===== config.mk =====
export PLATFORM = asap7
export DESIGN_NAME = up_down_counter_5bit
export DESIGN_NICKNAME = d
export VERILOG_FILES = /design/src/rtl/up_down_counter_5bit.sv
export SDC_FILE = /design/constraint.sdc
export NUM_CORES = 1
export LEC_CHECK = 0
export BUFFER_PORTS_ARGS = -buffer_cell BUFx2_ASAP7_75t_R
export CAP_MARGIN = 10
export CORE_AREA = 1 1 5.1 5.3
export CORNER = BC
export DETAILED_ROUTE_END_ITERATION = 10
export DIE_AREA = 0 0 6.1 6.3
export PLACE_DENSITY = 0.69
export SLEW_MARGIN = 10
export SYNTH_ARGS = -nofsm -noshare
export SYNTH_HDL_FRONTEND = slang
export SYNTH_SLANG_ARGS = --single-unit

===== constraint.sdc =====
# times in ps, capacitances in fF
create_clock -name clk -period 240 [get_ports clk]
set_input_delay 48 -clock clk [delete_from_list [all_inputs] [get_ports clk]]
set_output_delay 48 -clock clk [all_outputs]
set_load 5 [all_outputs]

===== src/rtl/up_down_counter_5bit.sv =====
// Loadable up/down counter that saturates at 0 and at all-ones, with terminal-value flags.
// Priority per edge: load, then down, then up, then hold.
module up_down_counter_5bit #(
  parameter int WIDTH = 5
) (
  input  logic             clk,
  input  logic             rst_n,
  input  logic [WIDTH-1:0] IN,
  input  logic             load,
  input  logic             up,
  input  logic             down,
  output logic [WIDTH-1:0] Counter,
  output logic             high,
  output logic             low
);

  localparam logic [WIDTH-1:0] MAX_VAL  = '1;
  localparam logic [WIDTH-1:0] ZERO_VAL = '0;
  localparam logic [WIDTH-1:0] ONE_VAL  = {{(WIDTH-1){1'b0}}, 1'b1};

  logic [WIDTH-1:0] count_q;
  logic [WIDTH-1:0] count_d;
  logic             at_max;
  logic             at_zero;

  assign at_max  = (count_q == MAX_VAL);
  assign at_zero = (count_q == ZERO_VAL);

  // A blocked decrement at zero still takes priority, so up is ignored there.
  always_comb begin
    count_d = count_q;
    if (load) begin
      count_d = IN;
    end else if (down) begin
      if (!at_zero) begin
        count_d = count_q - ONE_VAL;
      end
    end else if (up) begin
      if (!at_max) begin
        count_d = count_q + ONE_VAL;
      end
    end
  end

  always_ff @(posedge clk or negedge rst_n) begin
    if (!rst_n) begin
      count_q <= ZERO_VAL;
    end else begin
      count_q <= count_d;
    end
  end

  assign Counter = count_q;
  assign high    = at_max;
  assign low     = at_zero;

endmodule


===== asap7_excerpts/config.mk =====
# From asap7/config.mk (excerpt)
# A value set with ?= is a default, which the design's own settings replace.
export DONT_USE_CELLS          = *x1p*_ASAP7* *xp*_ASAP7*
export DONT_USE_CELLS          += SDF* ICG*
export IO_PLACER_H             ?= M4
export IO_PLACER_V             ?= M5
export PLACE_DENSITY ?= 0.60
export MIN_ROUTING_LAYER       ?= M2
export MIN_CLK_ROUTING_LAYER   ?= M4
export MAX_ROUTING_LAYER       ?= M7

===== asap7_excerpts/tech.lef =====
# From asap7/lef/asap7_tech_1x_201209.lef (excerpt)
LAYER M2
  TYPE ROUTING ;
  DIRECTION HORIZONTAL ;
  WIDTH 0.018 ;
  PITCH 0.045 0.036 ;
END M2
LAYER M3
  TYPE ROUTING ;
  DIRECTION VERTICAL ;
  PITCH 0.036 ;
  WIDTH 0.018 ;
END M3
LAYER M4
  TYPE ROUTING ;
  DIRECTION HORIZONTAL ;
  PITCH 0.048 ;
  WIDTH 0.024 ;
END M4
LAYER M5
  TYPE ROUTING ;
  DIRECTION VERTICAL ;
  PITCH 0.048 ;
  WIDTH 0.024 ;
END M5
LAYER M6
  TYPE ROUTING ;
  DIRECTION HORIZONTAL ;
  PITCH 0.064 ;
  WIDTH 0.032 ;
END M6
LAYER M7
  TYPE ROUTING ;
  DIRECTION VERTICAL ;
  PITCH 0.064 ;
  WIDTH 0.032 ;
  TYPE ROUTING ;
  DIRECTION VERTICAL ;
END M7
# From asap7/lef/asap7sc7p5t_28_R_1x_220121a.lef (excerpt)
SITE asap7sc7p5t
  CLASS CORE ;
  SIZE 0.054 BY 0.270 ;
END asap7sc7p5t

===== asap7_excerpts/setRC.tcl =====
# From asap7/setRC.tcl (excerpt)
# kohm/um and fF/um, for estimates until the routed wires are extracted.
set_layer_rc -layer M2 -resistance 4.62311E-02 -capacitance 1.84542E-01
set_layer_rc -layer M3 -resistance 3.63251E-02 -capacitance 1.53955E-01
set_layer_rc -layer M4 -resistance 2.03083E-02 -capacitance 1.89434E-01
set_layer_rc -layer M5 -resistance 1.93005E-02 -capacitance 1.71593E-01
set_layer_rc -layer M6 -resistance 1.18619E-02 -capacitance 1.76146E-01
set_layer_rc -layer M7 -resistance 1.25311E-02 -capacitance 1.47030E-01
set_wire_rc -signal -resistance 3.23151E-02 -capacitance 1.73323E-01
set_wire_rc -clock -resistance 5.13971E-02 -capacitance 1.44549E-01

===== asap7_excerpts/cells.lib =====
/* An excerpt, not the whole library; the values are those that the flow read. It holds, for a
   selection of cell families, the type with the most instances after synthesis of run 1. It also
   covers part of the worst setup path after layout of run 1. Delay tables are given for some arcs
   of that path. Where several tables fit an arc's edges, the slowest sets its delay; tables that
   set no delay on this path are left out. Further tables are examples, with their first few index
   points only. All files have the units and conditions of the first. Other cells, attributes and
   tables are omitted. */
/* asap7/lib/NLDM/asap7sc7p5t_AO_RVT_FF_nldm_211120.lib.gz */
library (asap7sc7p5t_AO_RVT_FF_nldm_211120) {
  delay_model : table_lookup;
  capacitive_load_unit (1,ff);
  leakage_power_unit : "1pW";
  time_unit : "1ps";
  voltage_unit : "1V";
  input_threshold_pct_fall : 50;
  input_threshold_pct_rise : 50;
  nom_temperature : 0;
  nom_voltage : 0.77;
  output_threshold_pct_fall : 50;
  output_threshold_pct_rise : 50;
  slew_lower_threshold_pct_fall : 10;
  slew_lower_threshold_pct_rise : 10;
  slew_upper_threshold_pct_fall : 90;
  slew_upper_threshold_pct_rise : 90;
  operating_conditions (PVT_0P77V_0C) {
    process : 1;
    temperature : 0;
    voltage : 0.77;
  }
  lu_table_template (delay_template_7x7_x1) {
    variable_1 : input_net_transition;
    variable_2 : total_output_net_capacitance;
  }
  cell (AO21x1_ASAP7_75t_R) {
    area : 0.08748;
    leakage_power () {
      value : 82.0151;
    }
    pin (Y) {
      direction : output;
      function : "(A1 * A2) + (B)";
      max_capacitance : 46.08;
    }
    pin (A1) {
      direction : input;
      capacitance : 0.620008;
      rise_capacitance : 0.620008;
      fall_capacitance : 0.611597;
    }
    pin (A2) {
      direction : input;
      capacitance : 0.634173;
      rise_capacitance : 0.634173;
      fall_capacitance : 0.634001;
    }
    pin (B) {
      direction : input;
      capacitance : 0.634463;
      rise_capacitance : 0.626818;
      fall_capacitance : 0.634463;
    }
  }
  cell (AO32x1_ASAP7_75t_R) {
    area : 0.11664;
    pin (Y) {
      direction : output;
      function : "(A1 * A2 * A3) + (B1 * B2)";
      max_capacitance : 46.08;
      timing () {
        related_pin : "B1";
        timing_sense : positive_unate;
        timing_type : combinational;
        when : "(A1 * A2 * !A3 * B2)";
        cell_rise (delay_template_7x7_x1) {
          index_1 ("5, 10, 20, 40, 80, 160, 320");
          index_2 ("0.72, 1.44, 2.88, 5.76, 11.52, 23.04, 46.08");
          values ( \
            "16.8329, 19.613, 24.254, 32.4048, 47.7453, 77.9582, 138.234", \
            "18.3232, 21.0975, 25.7432, 33.883, 49.1919, 79.4527, 139.728", \
            "20.9916, 23.7609, 28.403, 36.5695, 51.9224, 82.1477, 142.43", \
            "25.0875, 27.9222, 32.6875, 40.9668, 56.3739, 86.591, 146.889", \
            "30.5432, 33.4858, 38.3202, 46.7112, 62.3064, 92.6008, 152.949", \
            "37.4331, 40.6787, 45.7846, 54.3027, 69.8692, 100.239, 161.05", \
            "45.7148, 49.4236, 55.0615, 64.0474, 79.7327, 110.122, 170.542" \
          );
        }
      }
    }
    pin (A1) {
      direction : input;
      capacitance : 0.555933;
      rise_capacitance : 0.551033;
      fall_capacitance : 0.555933;
    }
    pin (A2) {
      direction : input;
      capacitance : 0.469737;
      rise_capacitance : 0.469737;
      fall_capacitance : 0.466388;
    }
    pin (A3) {
      direction : input;
      capacitance : 0.517448;
      rise_capacitance : 0.517448;
      fall_capacitance : 0.513832;
    }
    pin (B1) {
      direction : input;
      capacitance : 0.485909;
      rise_capacitance : 0.485159;
      fall_capacitance : 0.485909;
    }
    pin (B2) {
      direction : input;
      capacitance : 0.443089;
      rise_capacitance : 0.443089;
      fall_capacitance : 0.437955;
    }
  }
}
/* asap7/lib/NLDM/asap7sc7p5t_INVBUF_RVT_FF_nldm_220122.lib.gz */
library (asap7sc7p5t_INVBUF_RVT_FF_nldm_211120) {
  power_lut_template (power_template_7x7_x1) {
    variable_1 : input_transition_time;
    variable_2 : total_output_net_capacitance;
  }
  cell (INVx1_ASAP7_75t_R) {
    area : 0.04374;
    leakage_power () {
      value : 32.6162;
    }
    pin (Y) {
      direction : output;
      function : "!A";
      max_capacitance : 46.08;
      internal_power () {
        related_pin : "A";
        rise_power (power_template_7x7_x1) {
          index_1 ("5, 10, 20");
          index_2 ("0.72, 1.44, 2.88");
          values ( \
            "0.156114, 0.160783, 0.164614", \
            "0.150311, 0.153121, 0.155965", \
            "0.152338, 0.153436, 0.154352" \
          );
        }
      }
    }
    pin (A) {
      direction : input;
      capacitance : 0.683716;
      rise_capacitance : 0.683678;
      fall_capacitance : 0.683716;
    }
  }
}
/* asap7/lib/NLDM/asap7sc7p5t_SIMPLE_RVT_FF_nldm_211120.lib.gz */
library (asap7sc7p5t_SIMPLE_RVT_FF_nldm_250407) {
  lu_table_template (delay_template_7x7) {
    variable_1 : input_net_transition;
    variable_2 : total_output_net_capacitance;
  }
  cell (AND2x2_ASAP7_75t_R) {
    area : 0.08748;
    cell_leakage_power : 91.3895;
    leakage_power () {
      value : 91.3895;
    }
    pin (Y) {
      direction : output;
      function : "(A * B)";
      max_capacitance : 92.16;
    }
    pin (A) {
      direction : input;
      capacitance : 0.565527;
      rise_capacitance : 0.565527;
      fall_capacitance : 0.554236;
    }
    pin (B) {
      direction : input;
      capacitance : 0.577011;
      rise_capacitance : 0.576139;
      fall_capacitance : 0.577011;
    }
  }
  cell (FAx1_ASAP7_75t_R) {
    area : 0.20412;
    pin (CON) {
      direction : output;
      function : "(!A * !B) + (!A * !CI) + (!B * !CI)";
      max_capacitance : 46.08;
      timing () {
        related_pin : "CI";
        timing_sense : negative_unate;
        timing_type : combinational;
        when : "(A * !B)";
        cell_fall (delay_template_7x7) {
          index_1 ("5, 10, 20, 40, 80, 160, 320");
          index_2 ("0.72, 1.44, 2.88, 5.76, 11.52, 23.04, 46.08");
          values ( \
            "10.9892, 14.0294, 19.9788, 31.7355, 55.1373, 101.879, 195.346", \
            "12.4386, 15.5025, 21.48, 33.2613, 56.6808, 103.44, 196.913", \
            "15.3452, 18.5059, 24.4997, 36.3204, 59.7828, 106.553, 200.036", \
            "19.2568, 23.4233, 30.4684, 42.4802, 65.9482, 112.765, 206.252", \
            "24.2047, 29.6151, 38.8998, 53.9053, 78.3794, 125.249, 218.742", \
            "30.1801, 37.2975, 49.3791, 69.267, 100.411, 150.234, 243.798", \
            "37.2115, 46.3424, 62.2412, 88.3059, 129.615, 193.806, 293.949" \
          );
        }
      }
    }
    pin (SN) {
      direction : output;
      function : "(A * B * !CI) + (A * !B * CI) + (!A * B * CI) + (!A * !B * !CI)";
      max_capacitance : 46.08;
    }
    pin (A) {
      direction : input;
      capacitance : 2.04328;
      rise_capacitance : 2.04328;
      fall_capacitance : 2.0414;
    }
    pin (B) {
      direction : input;
      capacitance : 2.24198;
      rise_capacitance : 2.23871;
      fall_capacitance : 2.24198;
    }
    pin (CI) {
      direction : input;
      capacitance : 1.65129;
      rise_capacitance : 1.64904;
      fall_capacitance : 1.65129;
    }
  }
  cell (XNOR2x2_ASAP7_75t_R) {
    area : 0.16038;
    pin (Y) {
      direction : output;
      function : "(A * B) + (!A * !B)";
      max_capacitance : 92.16;
      timing () {
        related_pin : "B";
        timing_sense : non_unate;
        timing_type : combinational;
        cell_rise (delay_template_7x7) {
          index_1 ("5, 10, 20, 40, 80, 160, 320");
          index_2 ("1.44, 2.88, 5.76, 11.52, 23.04, 46.08, 92.16");
          values ( \
            "20.2804, 22.5535, 26.6155, 34.3538, 49.5949, 79.9903, 140.713", \
            "21.748, 24.0141, 28.081, 35.8203, 51.0566, 81.4498, 142.173", \
            "24.3823, 26.647, 30.717, 38.4573, 53.7024, 84.1071, 144.818", \
            "27.984, 30.251, 34.3231, 42.0639, 57.2969, 87.6904, 148.423", \
            "33.1852, 35.4639, 39.5367, 47.2814, 62.5536, 92.9038, 153.617", \
            "40.6356, 42.9341, 47.0218, 54.7773, 70.0252, 100.459, 161.107", \
            "51.6216, 53.9281, 58.0407, 65.8239, 81.1063, 111.496, 172.279" \
          );
        }
      }
    }
    pin (A) {
      direction : input;
      capacitance : 1.08224;
      rise_capacitance : 1.07583;
      fall_capacitance : 1.08224;
    }
    pin (B) {
      direction : input;
      capacitance : 1.01434;
      rise_capacitance : 1.01434;
      fall_capacitance : 0.918217;
    }
  }
}
/* asap7/lib/NLDM/asap7sc7p5t_SEQ_RVT_FF_nldm_220123.lib */
library (asap7sc7p5t_SEQ_RVT_FF_nldm_220123) {
  power_lut_template (passive_power_template_7x1) {
    variable_1 : input_transition_time;
  }
  cell (DFFASRHQNx1_ASAP7_75t_R) {
    area : 0.37908;
    leakage_power () {
      value : 190.671;
    }
    pin (QN) {
      direction : output;
      function : "IQN";
      max_capacitance : 46.08;
    }
    pin (CLK) {
      direction : input;
      capacitance : 0.503152;
      rise_capacitance : 0.503152;
      fall_capacitance : 0.502958;
      internal_power () {
        when : "(!D * !RESETN * !SETN * !QN)";
        rise_power (passive_power_template_7x1) {
          index_1 ("5, 10, 20");
          values ( \
            "0.3345, 0.32966, 0.324972" \
          );
        }
      }
    }
    pin (D) {
      direction : input;
      capacitance : 0.623429;
      rise_capacitance : 0.623429;
      fall_capacitance : 0.620511;
    }
    pin (RESETN) {
      direction : input;
      capacitance : 0.802909;
      rise_capacitance : 0.802909;
      fall_capacitance : 0.800303;
    }
    pin (SETN) {
      direction : input;
      capacitance : 1.16446;
      rise_capacitance : 1.16211;
      fall_capacitance : 1.16446;
    }
    ff (IQN,IQNN) {
      clear : "!SETN";
      clocked_on : "CLK";
      next_state : "!D";
      preset : "!RESETN";
    }
  }
}

# ---- After elaboration in Yosys (flattened, before gate mapping)
# Index checks and enable logic that the tools add are counted.
dict set report classes {
  n_addsub 2
  n_eq_ne 3
  mux 5
  reduce_logical 3
}
# cell count
set op_table {}
lappend op_table {{$mux W5} 5}
lappend op_table {{$ne A3 B3 Y1 const B} 2}
lappend op_table {{$add A5 B1 Y5 const B} 1}
lappend op_table {{$eq A5 B5 Y1 const B} 1}
lappend op_table {{$logic_not A5 Y1} 1}
lappend op_table {{$sub A5 B1 Y5 const B} 1}
lappend op_table {{$reduce_and A3 Y1} 1}
lappend op_table {{$reduce_bool A3 Y1} 1}
dict set report word_totals {
  register_bits 5
  inputBits 10
  output_inout_bits 7
  word_cells 14
}

# ---- Depth between registers and ports, before layout
# Gate-level depths: netlist of run 1.
dict set report logic_depth {
  depth_word 5
  ltp_mapped 7
  ltp_nobuf 7
}

# ---- Worst setup path before layout of run 1
# OpenSTA, ideal clock, no wires.
dict set report synth_path {
  path_kind {input-to-reg}
  startpoint {in down}
  endpoint {reg count_q[3] (netlist: Counter[3])}
  setup_time_ps 14.9
  arrival_ps 188.6
  required_ps 225.1
  setup_slack_ps 36.5
  path_stages 7
  n_path_buf 0
  path_cell_list {INVx1 > FAx1 > FAx1 > XNOR2x2 > AND3x1 > AO21x1 > AO32x1}
}
dict set report synth_between {
  elab_chain_cells 2
  elab_cells_between_ends 6
  classes_between {2 x eq/ne; 2 x mux; 2 x reduce/logical}
}
# item line
set synth_rtl {}
lappend synth_rtl {{from (decl)} 11} ;# input logic down,
lappend synth_rtl {{$ne A3 B3 Y1 (no source line) (tied with other cells)} --}
lappend synth_rtl {{$reduce_and A3 Y1 (no source line) or $mux W5 (tied branches)} --}
lappend synth_rtl {{to (signal assigned)} 49} ;# count_q <= count_d;
lappend synth_rtl {{to (decl)} 21} ;# logic [WIDTH-1:0] count_q;
# Several ways; a longest one is shown, not always the timed one.
# A chain may end at the register's enable or synchronous reset.

# ---- Final worst setup path of run 1
dict set report layout_path {
  startpoint {reg count_q[0] (netlist: Counter[0])}
  endpoint {reg count_q[3] (netlist: Counter[3])}
}
dict set report layout_between {
  elab_chain_cells 5
  elab_cells_between_ends 12
  classes_between {2 x add/sub; 3 x eq/ne; 5 x mux; 2 x reduce/logical}
}
# item line
set layout_rtl {}
lappend layout_rtl {{$add A5 B1 Y5} 40} ;# count_d = count_q + ONE_VAL;
lappend layout_rtl {{$mux W5} 39} ;# if (!at_max) begin
lappend layout_rtl {{$mux W5} 38} ;# end else if (up) begin
lappend layout_rtl {{$mux W5} 34} ;# end else if (down) begin
lappend layout_rtl {{$mux W5} 32} ;# if (load) begin
# Several ways; a longest one is shown, not always the timed one. The select of a mux whose other input is x is not followed.

# ---- Use of the excerpt's cells after synthesis of run 1
# cell_type count area_um2
set synth_cell_usage {}
lappend synth_cell_usage {INVx1 9 0.394}
lappend synth_cell_usage {DFFASRHQNx1 5 1.895}
lappend synth_cell_usage {AND2x2 4 0.350}
lappend synth_cell_usage {AO21x1 4 0.350}
lappend synth_cell_usage {FAx1 2 0.408}
lappend synth_cell_usage {XNOR2x2 1 0.160}
lappend synth_cell_usage {AO32x1 1 0.117}
lappend synth_cell_usage {{types not in the excerpt (16)} 21 2.435}
lappend synth_cell_usage {total 47 6.109}

# ---- Worst setup path after layout of run 1, arc by arc
# Loads are pin plus wire capacitance. Wire resistance can move a delay away from a plain table lookup.
dict set report layout_path_start {
  path_kind {reg-to-reg}
  launch_clk_at_ps 26.0
}
# cell_type arc edges wire_delay_in_ps input_slew_ps fanout load_cap_fF cell_delay_ps
set layout_path_arcs {}
lappend layout_path_arcs {DFFASRHQNx1 {CLK to QN} {rise to fall} 0.0 8.4 5 6.10 57.9}
lappend layout_path_arcs {FAx1 {B to CON} {fall to rise} 1.1 43.7 3 3.17 39.5}
lappend layout_path_arcs {FAx1 {CI to CON} {rise to fall} 0.2 54.7 1 1.02 23.0}
lappend layout_path_arcs {XNOR2x2 {B to Y} {fall to rise} 0.1 29.8 2 2.25 27.3}
lappend layout_path_arcs {AND3x1 {C to Y} {rise to rise} 0.2 11.9 1 0.68 17.9}
lappend layout_path_arcs {AO21x1 {B to Y} {rise to rise} 0.0 9.3 1 0.65 11.4}
lappend layout_path_arcs {AO32x1 {B1 to Y} {rise to rise} 0.1 7.8 1 0.79 17.9}
dict set report layout_path_end {
  arrival_ps 222.6
  required_ps 252.7
  setup_slack_ps 30.1
}

==> run_results.csv, run 1 <==
group,metric,value,unit
floorplanning,die_x,6.100,um
logic_synthesis,synth-seq-area-share,31.03,%
finish,fin_util,52.62,%
clock_network,cts_setup_buffers,0,
setup_path,arrival,223,ps
floorplanning,die_h,6.300,um
sta,slew_viol_final,0,
logic_synthesis,yosys-top-cells-count,"INVx1 (9), DFFASRHQNx1 (5), AND2x2 (4), AO21x1 (4)",
setup_path,r2r_cells,6,
floorplanning,coreArea,16.40,um2
route,wl_m3,54,um
clock_network,ctsLongestPathBuffers,2,
setup_path,reg2reg_to,"Counter[3]",
job,maxCapViolations,0,
setup_path,reg2reg_slack,30,ps
logic_synthesis,yosysTopAreaCell,"DFFASRHQNx1",
clock_network,numCtsBuffers,3,
route,vias_per_cell,5.168,
power,irDropWorstVdd,4.956,mV
global_route,grt_pass1_vias,514,
logic_synthesis,syn-cell-area,6.109,um2
setup_path,crit_chain,"FAx1, FAx1, XNOR2x2, AND3x1, AO21x1, AO32x1",
finish,syn_to_final_growth,41.29,%
route,drt_pass1_iterations,1,
route,vias,522,
logic_synthesis,avgSynthCellArea,0.1300,um2
run_status,outcome,"finished clean",
finish,fin_nets,84,
sta,finalWorstSetupSlack,30.08,ps
finish,multi_input_area,3.703,um2
clock_network,cts-htree-levels,1,
setup_path,worstPathMaxFanout,5,
sta,hold_viol_final,0,
power,p_leak,4.116,nW
power,totalPowerFinal,0.1994,mW
place,pre_cts_ws,18.80,ps
logic_synthesis,synth_cell_types,23,
clock_network,root_buffer,"BUFx2",
route,drt_iter0_markers,0,
floorplanning,ios,17,
sta,finClkSkew,1.356,ps
logic_synthesis,synthTopCellsByArea,"DFFASRHQNx1 (31%), FAx1 (6.7%), INVx1 (6.4%), AND2x2 (5.7%), AO21x1 (5.7%)",
sta,rsz0062_at_grt,"no",
place,numPortBuffers,16,
setup_path,start_kind,"flop",
route,wl_per_cell,1.198,um
finish,seq_area,1.895,um2
global_route,grt.total_usage,4.355,%
sta,timing.final.crit_share,87.47,%
place,gp_congestion,0.4630,
logic_synthesis,syn_inst,47,
setup_path,crit_type,"reg2reg",
clock_network,clk_latency,26,ps
global_route,grt-ovfl-total,0,
route,drc,0,
clock_network,holdBufCountCts,0,
setup_path,worst_setup_path_end_kind,"flop",
finish,num_antenna_cells,0,
hold_path,hold_class,"in2async",
setup_path,crit_start,"Counter[0]",
setup_path,r2r-start,"Counter[0]",
sta,worstMarginPinSlew,54.66,ps
global_route,grt_first_pass_wirelength,203,um
logic_synthesis,ys_seq_elements,5,
logic_synthesis,async_reset_ff_share,100.0,%
global_route,grt_max_degree,11,
route,wl_m4,13,um
clock_network,clkSlewWorstSetupHoldPaths,9,ps
sta,fin_setup_tns,0,ps
floorplanning,initial_core_util,37.25,%
finish,largest_reg_flops,5,
clock_network,postCtsResizedCells,0,
route,wl_m2,45,um
sta,fmax,4.764,GHz
clock_network,cts_tree,"built",
route,routed_wl,121,um
sta,min_period,209.9,ps
place,dpl.hpwl,104.7,um
logic_synthesis,yosysMostFrequentCell,"INVx1",
finish,final_area,8.631,um2
floorplanning,dieArea,38.43,um2
power,power_density,23100,mW/mm2
floorplanning,fp-row-count,15,
sta,setup_violations,0,
setup_path,critPathMaxStageDelay,58,ps
clock_network,clock_sinks,5,
route,drt.antenna.violating_nets,0,
setup_path,crit_required,253,ps
sta,max_slew_margin,82.92,%
place,placed_cell_area,8.340,um2
logic_synthesis,synth_ff_type,"DFFASRHQNx1",
finish,fillCellCount,111,
logic_synthesis,ys_warn_count,1,
finish,drive_above_1_share,46.48,%
setup_path,cp_slowest_cell,"DFFASRHQNx1",
setup_path,cp_common_cell,"FAx1",
logic_synthesis,synth_top_area_share,31.03,%
stage by stage:
stage	std cells	hold WS, ps
after floorplan	51	31.10
after global placement	97	48.14
after detailed placement	97	48.72
after CTS	101	15.50
after global routing	101	14.53
final	101	15.44
worst max path at each step:
stage                 end  cells after the start
2_1_floorplan  Counter[3]                      7
3_3_place_gp   Counter[3]                      8
3_5_place_dp   Counter[3]                      8
4_1_cts        Counter[3]                      6
5_1_grt        Counter[3]                      6
6_report       Counter[3]                      6
cells in the final DEF (no fill, tap or decap), types with 4 or more instances in the layout:
cell | Yosys | routed
AO21x1 | 4 | 4
AND2x2 | 4 | 4
BUFx2 | 1 | 20
DFFASRHQNx1 | 5 | 5
INVx1 | 9 | 9
TIEHIx1 | 1 | 5
layer usage:
| layer | vias up | track usage (%) | part of all wire (%) |
|---|---|---|---|
| M1 | 201 | - | - |
| M2 | 277 | 8.273 | 37 |
| M3 | 31 | 7.893 | 45 |
| M4 | 13 | 1.720 | 11 |
| M5 | 0 | 3.700 | 6.6 |
| M6 | 0 | 0 | 0 |
| M7 | - | 0 | 0 |
critical path: cells and delay by family (launching register included):
family | cells | cell delay (ps)
adders and majority gates | 2 | 62
DFF | 1 | 58
AOI/OAI and AO/OA | 2 | 29
xor gates and xnor gates | 1 | 27
and+or+nand+nor | 1 | 18
cells by family after synthesis:
group | after synthesis | share of synthesized area, %
AND/OR/NAND/NOR | 15 | 28.40
AO/OA/AOI/OAI | 13 | 22.91
buffers and inverters | 10 | 7.637
flip-flops | 5 | 31.03
adder cells (fa/ha/maj) | 2 | 6.683
XOR/XNOR | 1 | 2.625
other | 1 | 0.7160
power breakdown:
part	switching, mW	internal [mW]	total [mW]	leakage, nW
Combinational	0.0568	0.0476	0.104	3.36
Clock	0.0130	0.0218	0.0348	0.174
Sequential	0.0176	0.0426	0.0602	0.583
final cells by class:
class,instances,area share [%]
Tap cell,30,10.14
Sequential cell,5,21.96
Timing Repair Buffer,17,14.53
Clock buffer,4,3.378
Tie cell,5,2.534
Multi-Input combinational cell,31,42.91
Inverter,9,4.561
No activity file was read; power rests on OpenSTA's default activity.
==> run 2, diff against run 1 <==
--- a/config.mk
+++ b/config.mk
@@ -11,7 +11,7 @@
 export CORNER = BC
 export DETAILED_ROUTE_END_ITERATION = 10
 export DIE_AREA = 0 0 6.1 6.3
-export PLACE_DENSITY = 0.69
+export PLACE_DENSITY = 0.74
 export SLEW_MARGIN = 10
 export SYNTH_ARGS = -nofsm -noshare
 export SYNTH_HDL_FRONTEND = slang
==> run 2 against run 1 <==
Net effect: routed wire length is 4.1% higher; sequential cell count unchanged; fmax shrank 0.38%; combinational power is essentially flat; critical path depth stayed put; design area unchanged.
==> run_results.csv, run 2 (synthesis gave the netlist of run 1 again) <==
group,metric,value,unit
run_status,outcome,"finished clean",
sta,slew_viol_final,0,
hold_path,hold_class,"in2async",
route,drt_iter0_markers,14,
global_route,grt.total_usage,4.354,%
clock_network,clock_sinks,5,
route,vias,503,
place,dpl.hpwl,108.9,um
setup_path,worstPathMaxFanout,5,
route,drt.antenna.violating_nets,0,
route,routed_wl,126,um
sta,finClkSkew,1.010,ps
clock_network,holdBufCountCts,0,
finish,final_cell_mix,"BUFx2 (20), INVx1 (9), DFFASRHQNx1 (5), TIEHIx1 (5)",
sta,hold_viol_final,0,
floorplanning,dieArea,38.43,um2
global_route,grt_first_pass_wirelength,212,um
finish,fin_util,52.62,%
global_route,grt_max_degree,11,
place,gp_congestion,0.4677,
sta,timing.final.crit_share,87.80,%
floorplanning,die_h,6.300,um
finish,largest_reg_flops,5,
clock_network,cts-htree-levels,1,
route,vias_per_cell,4.980,
clock_network,root_buffer,"BUFx2",
floorplanning,fp-row-count,15,
finish,final_common_cell,"BUFx2",
setup_path,reg2reg_slack,29,ps
floorplanning,coreArea,16.40,um2
clock_network,numCtsBuffers,3,
clock_network,cts_tree,"built",
finish,drive_above_1_share,46.48,%
finish,seq_area,1.895,um2
setup_path,worst_setup_path_end_kind,"flop",
sta,setup_violations,0,
clock_network,cts_setup_buffers,0,
place,numPortBuffers,16,
setup_path,crit_required,252,ps
sta,fmax,4.746,GHz
sta,rsz0062_at_grt,"no",
sta,min_period,210.7,ps
power,p_leak,4.116,nW
sta,worstMarginPinSlew,55.89,ps
power,power_density,23090,mW/mm2
finish,multi_input_area,3.703,um2
setup_path,start_kind,"flop",
place,placed_cell_area,8.340,um2
setup_path,crit_type,"reg2reg",
job,maxCapViolations,0,
setup_path,arrival,222,ps
floorplanning,die_x,6.100,um
clock_network,postCtsResizedCells,0,
route,drt_pass1_iterations,3,
route,drc,0,
finish,syn_to_final_growth,41.29,%
sta,max_slew_margin,82.54,%
clock_network,ctsLongestPathBuffers,2,
clock_network,clkSlewWorstSetupHoldPaths,9,ps
global_route,grt_pass1_vias,503,
route,wl_per_cell,1.248,um
global_route,grt-ovfl-total,0,
power,irDropWorstVdd,5.183,mV
sta,timing.hold.ws,16.64,ps
floorplanning,ios,17,
finish,num_antenna_cells,0,
finish,final_area,8.631,um2
finish,fillCellCount,95,
sta,fin_setup_tns,0,ps
clock_network,clk_latency,26,ps
finish,fin_nets,84,
floorplanning,initial_core_util,37.25,%
run 2: path summary, 6_finish.rpt:
check                            from    endpoint  cells past startpoint
min reg2reg                Counter[2]  Counter[2]                      1
max                        Counter[0]  Counter[3]                      6
max reg2reg                Counter[0]  Counter[3]                      6
min                             rst_n  Counter[3]                      1
min in group clk                IN[3]  Counter[3]                      3
max in group asynchronous       rst_n  Counter[0]                      1
run 2: cell type report:
type / instances / area share, %
well taps: 30 / 10.14
multi-input cells: 31 / 42.91
flip-flops and latches: 5 / 21.96
tie cells: 5 / 2.534
inverters: 9 / 4.561
repair buffers: 17 / 14.53
clock buffers: 4 / 3.378
run 2: power by group:
group / internal [mW] / switching, mW
clock: 0.0218 / 0.0123
combinational: 0.0476 / 0.0577
sequential: 0.0426 / 0.0173
run 2: metrics by stage:
step                      worst slack [ps]  std cells  total power, mW
final                                29.29        101           0.1993
after global routing                 23.46        101           0.2059
after CTS                            28.81        101           0.2004
after detailed placement             16.12         97           0.1663
after global placement               22.07         97           0.1647
after floorplan                      36.46         51           0.1412
run 2: critical path: stages (launching register included):
cell and delay (ps):
DFFASRHQNx1 57, FAx1 40, FAx1 24, XNOR2x2 27, AND3x1 18, AO21x1 11
AO32x1 18
run 2: per-layer routing:
layer / GRT usage [%] / vias up / wire length (um) / part of all wire [%]
M7: 0 / - / 0 / 0
M6: 0 / 0 / 0 / 0
M5: 2.176 / 0 / 5 / 4.0
M4: 2.064 / 8 / 13 / 10
M3: 8.299 / 29 / 60 / 48
M2: 8.875 / 266 / 45 / 36
M1: - / 200 / - / -
==> run 3, diff against run 2 <==
--- a/config.mk
+++ b/config.mk
@@ -12,6 +12,7 @@
 export DETAILED_ROUTE_END_ITERATION = 10
 export DIE_AREA = 0 0 6.1 6.3
 export PLACE_DENSITY = 0.74
+export SETUP_SLACK_MARGIN = 30.0
 export SLEW_MARGIN = 10
 export SYNTH_ARGS = -nofsm -noshare
 export SYNTH_HDL_FRONTEND = slang
==> run 3 against run 2 <==
Net effect: via count is 0.20% higher; clock skew barely moved; clock power is essentially flat; routed wire length unchanged; combinational power rose by 10%.
==> run_results.csv, run 3 (synthesis gave the netlist of run 1 again) <==
group,metric,value,unit
floorplanning,fp-row-count,15,
setup_path,critPathMaxStageDelay,54,ps
power,p_leak,4.316,nW
setup_path,worstPathMaxFanout,4,
clock_network,holdBufCountCts,0,
job,maxCapViolations,0,
route,vias_per_cell,4.846,
setup_path,cp_top_family,"flip-flops",
floorplanning,coreArea,16.40,um2
sta,fin_setup_tns,0,ps
floorplanning,initial_core_util,37.25,%
sta,hold_viol_final,0,
sta,finalWorstSetupSlack,36.22,ps
sta,timing.final.crit_share,84.91,%
clock_network,cts_tree,"built",
route,vias,504,
route,drt_iter0_markers,7,
power,totalPowerFinal,0.2090,mW
route,routed_wl,126,um
sta,max_slew_margin,84.93,%
finish,drive_above_1_share,48.65,%
setup_path,worst_setup_path_end_kind,"flop",
route,drc,0,
setup_path,crit_chain,"FAx1, BUFx3, INVx1, OR4x1, NAND2x1, AO22x1, AO22x1",
setup_path,crit_buf_inv,2,
place,numPortBuffers,16,
floorplanning,dieArea,38.43,um2
clock_network,cts-htree-levels,1,
place,pre_cts_ws,16.12,ps
clock_network,clkSlewWorstSetupHoldPaths,9,ps
clock_network,ctsLongestPathBuffers,2,
power,irDropWorstVdd,5.295,mV
finish,final_common_cell,"BUFx2",
place,gp_congestion,0.4677,
route,drt_pass1_iterations,3,
floorplanning,ios,17,
global_route,grt-ovfl-total,0,
finish,num_antenna_cells,0,
clock_network,postCtsResizedCells,0,
finish,fin_nets,87,
setup_path,crit_required,253,ps
run_status,outcome,"finished clean",
setup_path,cp_slowest_cell,"DFFASRHQNx1",
setup_path,crit_type,"reg2reg",
sta,finClkSkew,0.9775,ps
sta,slew_viol_final,0,
global_route,grt_first_pass_wirelength,212,um
hold_path,hold_class,"in2async",
clock_network,root_buffer,"BUFx2",
sta,rsz0062_at_grt,"no",
clock_network,numCtsBuffers,3,
clock_network,clk_latency,26,ps
power,power_density,23500,mW/mm2
global_route,grt.total_usage,4.354,%
global_route,grt_max_degree,11,
sta,setup_violations,0,
setup_path,start_kind,"flop",
setup_path,reg2reg_slack,36,ps
finish,syn_to_final_growth,45.59,%
global_route,grt_pass1_vias,503,
clock_network,clock_sinks,5,
finish,largest_reg_flops,5,
route,wl_per_cell,1.212,um
floorplanning,die_h,6.300,um
sta,fmax,4.907,GHz
setup_path,cp_common_cell,"AO22x1",
sta,min_period,203.8,ps
place,dpl.hpwl,108.9,um
setup_path,arrival,216,ps
sta,worstMarginPinSlew,48.22,ps
route,drt.antenna.violating_nets,0,
floorplanning,die_x,6.100,um
finish,final_cell_mix,"BUFx2 (20), INVx1 (9), DFFASRHQNx1 (5), TIEHIx1 (5)",
-- run 3: repair_timing --
item / CTS / global route
pin swaps: 1 / 1
setup endpoints to repair: 1 / 1
setup buffers: 0 / 3
-- run 3: final timing paths --
| kind | from | endpoint | cells after the start |
|---|---|---|---|
| hold / removal | rst_n | Counter[3] | 1 |
| setup / recovery | Counter[0] | Counter[4] | 7 |
| hold reg to reg | Counter[2] | Counter[2] | 1 |
| min in group clk | IN[3] | Counter[3] | 3 |
| max in group asynchronous | rst_n | Counter[0] | 1 |
| setup reg to reg | Counter[0] | Counter[4] | 7 |
-- run 3: area by class of cell --
type,instances,area [um2]
clock buffers,4,0.2916
fillers,93,7.509
inverters,9,0.3937
multi-input cells,31,3.703
flip-flops and latches,5,1.895
well taps,30,0.8748
tie cells,5,0.2187
repair buffers,20,1.516
-- run 3: per-stage QoR --
step           area [um2]  std cells  hold slack, ps  util (%)
2_1_floorplan       6.284         51           31.10         -
3_3_place_gp        8.340         97           48.26     50.84
3_5_place_dp        8.340         97           48.57     50.84
4_1_cts             8.631        101           16.58     52.62
5_1_grt             8.894        104           16.31     54.22
6_report            8.894        104           16.60     54.22
-- run 3: power breakdown --
group / internal, mW / switching, mW / total (mW)
logic: 0.0552 / 0.0605 / 0.116
clock network: 0.0218 / 0.0124 / 0.0343
registers: 0.0426 / 0.0165 / 0.0591
total: 0.120 / 0.0894 / 0.209
-- run 3: metal layers --
layer / wire length (um) / vias to the layer above / track usage, %
M7: 0 / - / 0
M6: 0 / 0 / 0
M5: 5 / 0 / 2.176
M4: 13 / 8 / 2.064
M3: 60 / 31 / 8.299
M2: 45 / 259 / 8.875
M1: - / 206 / -
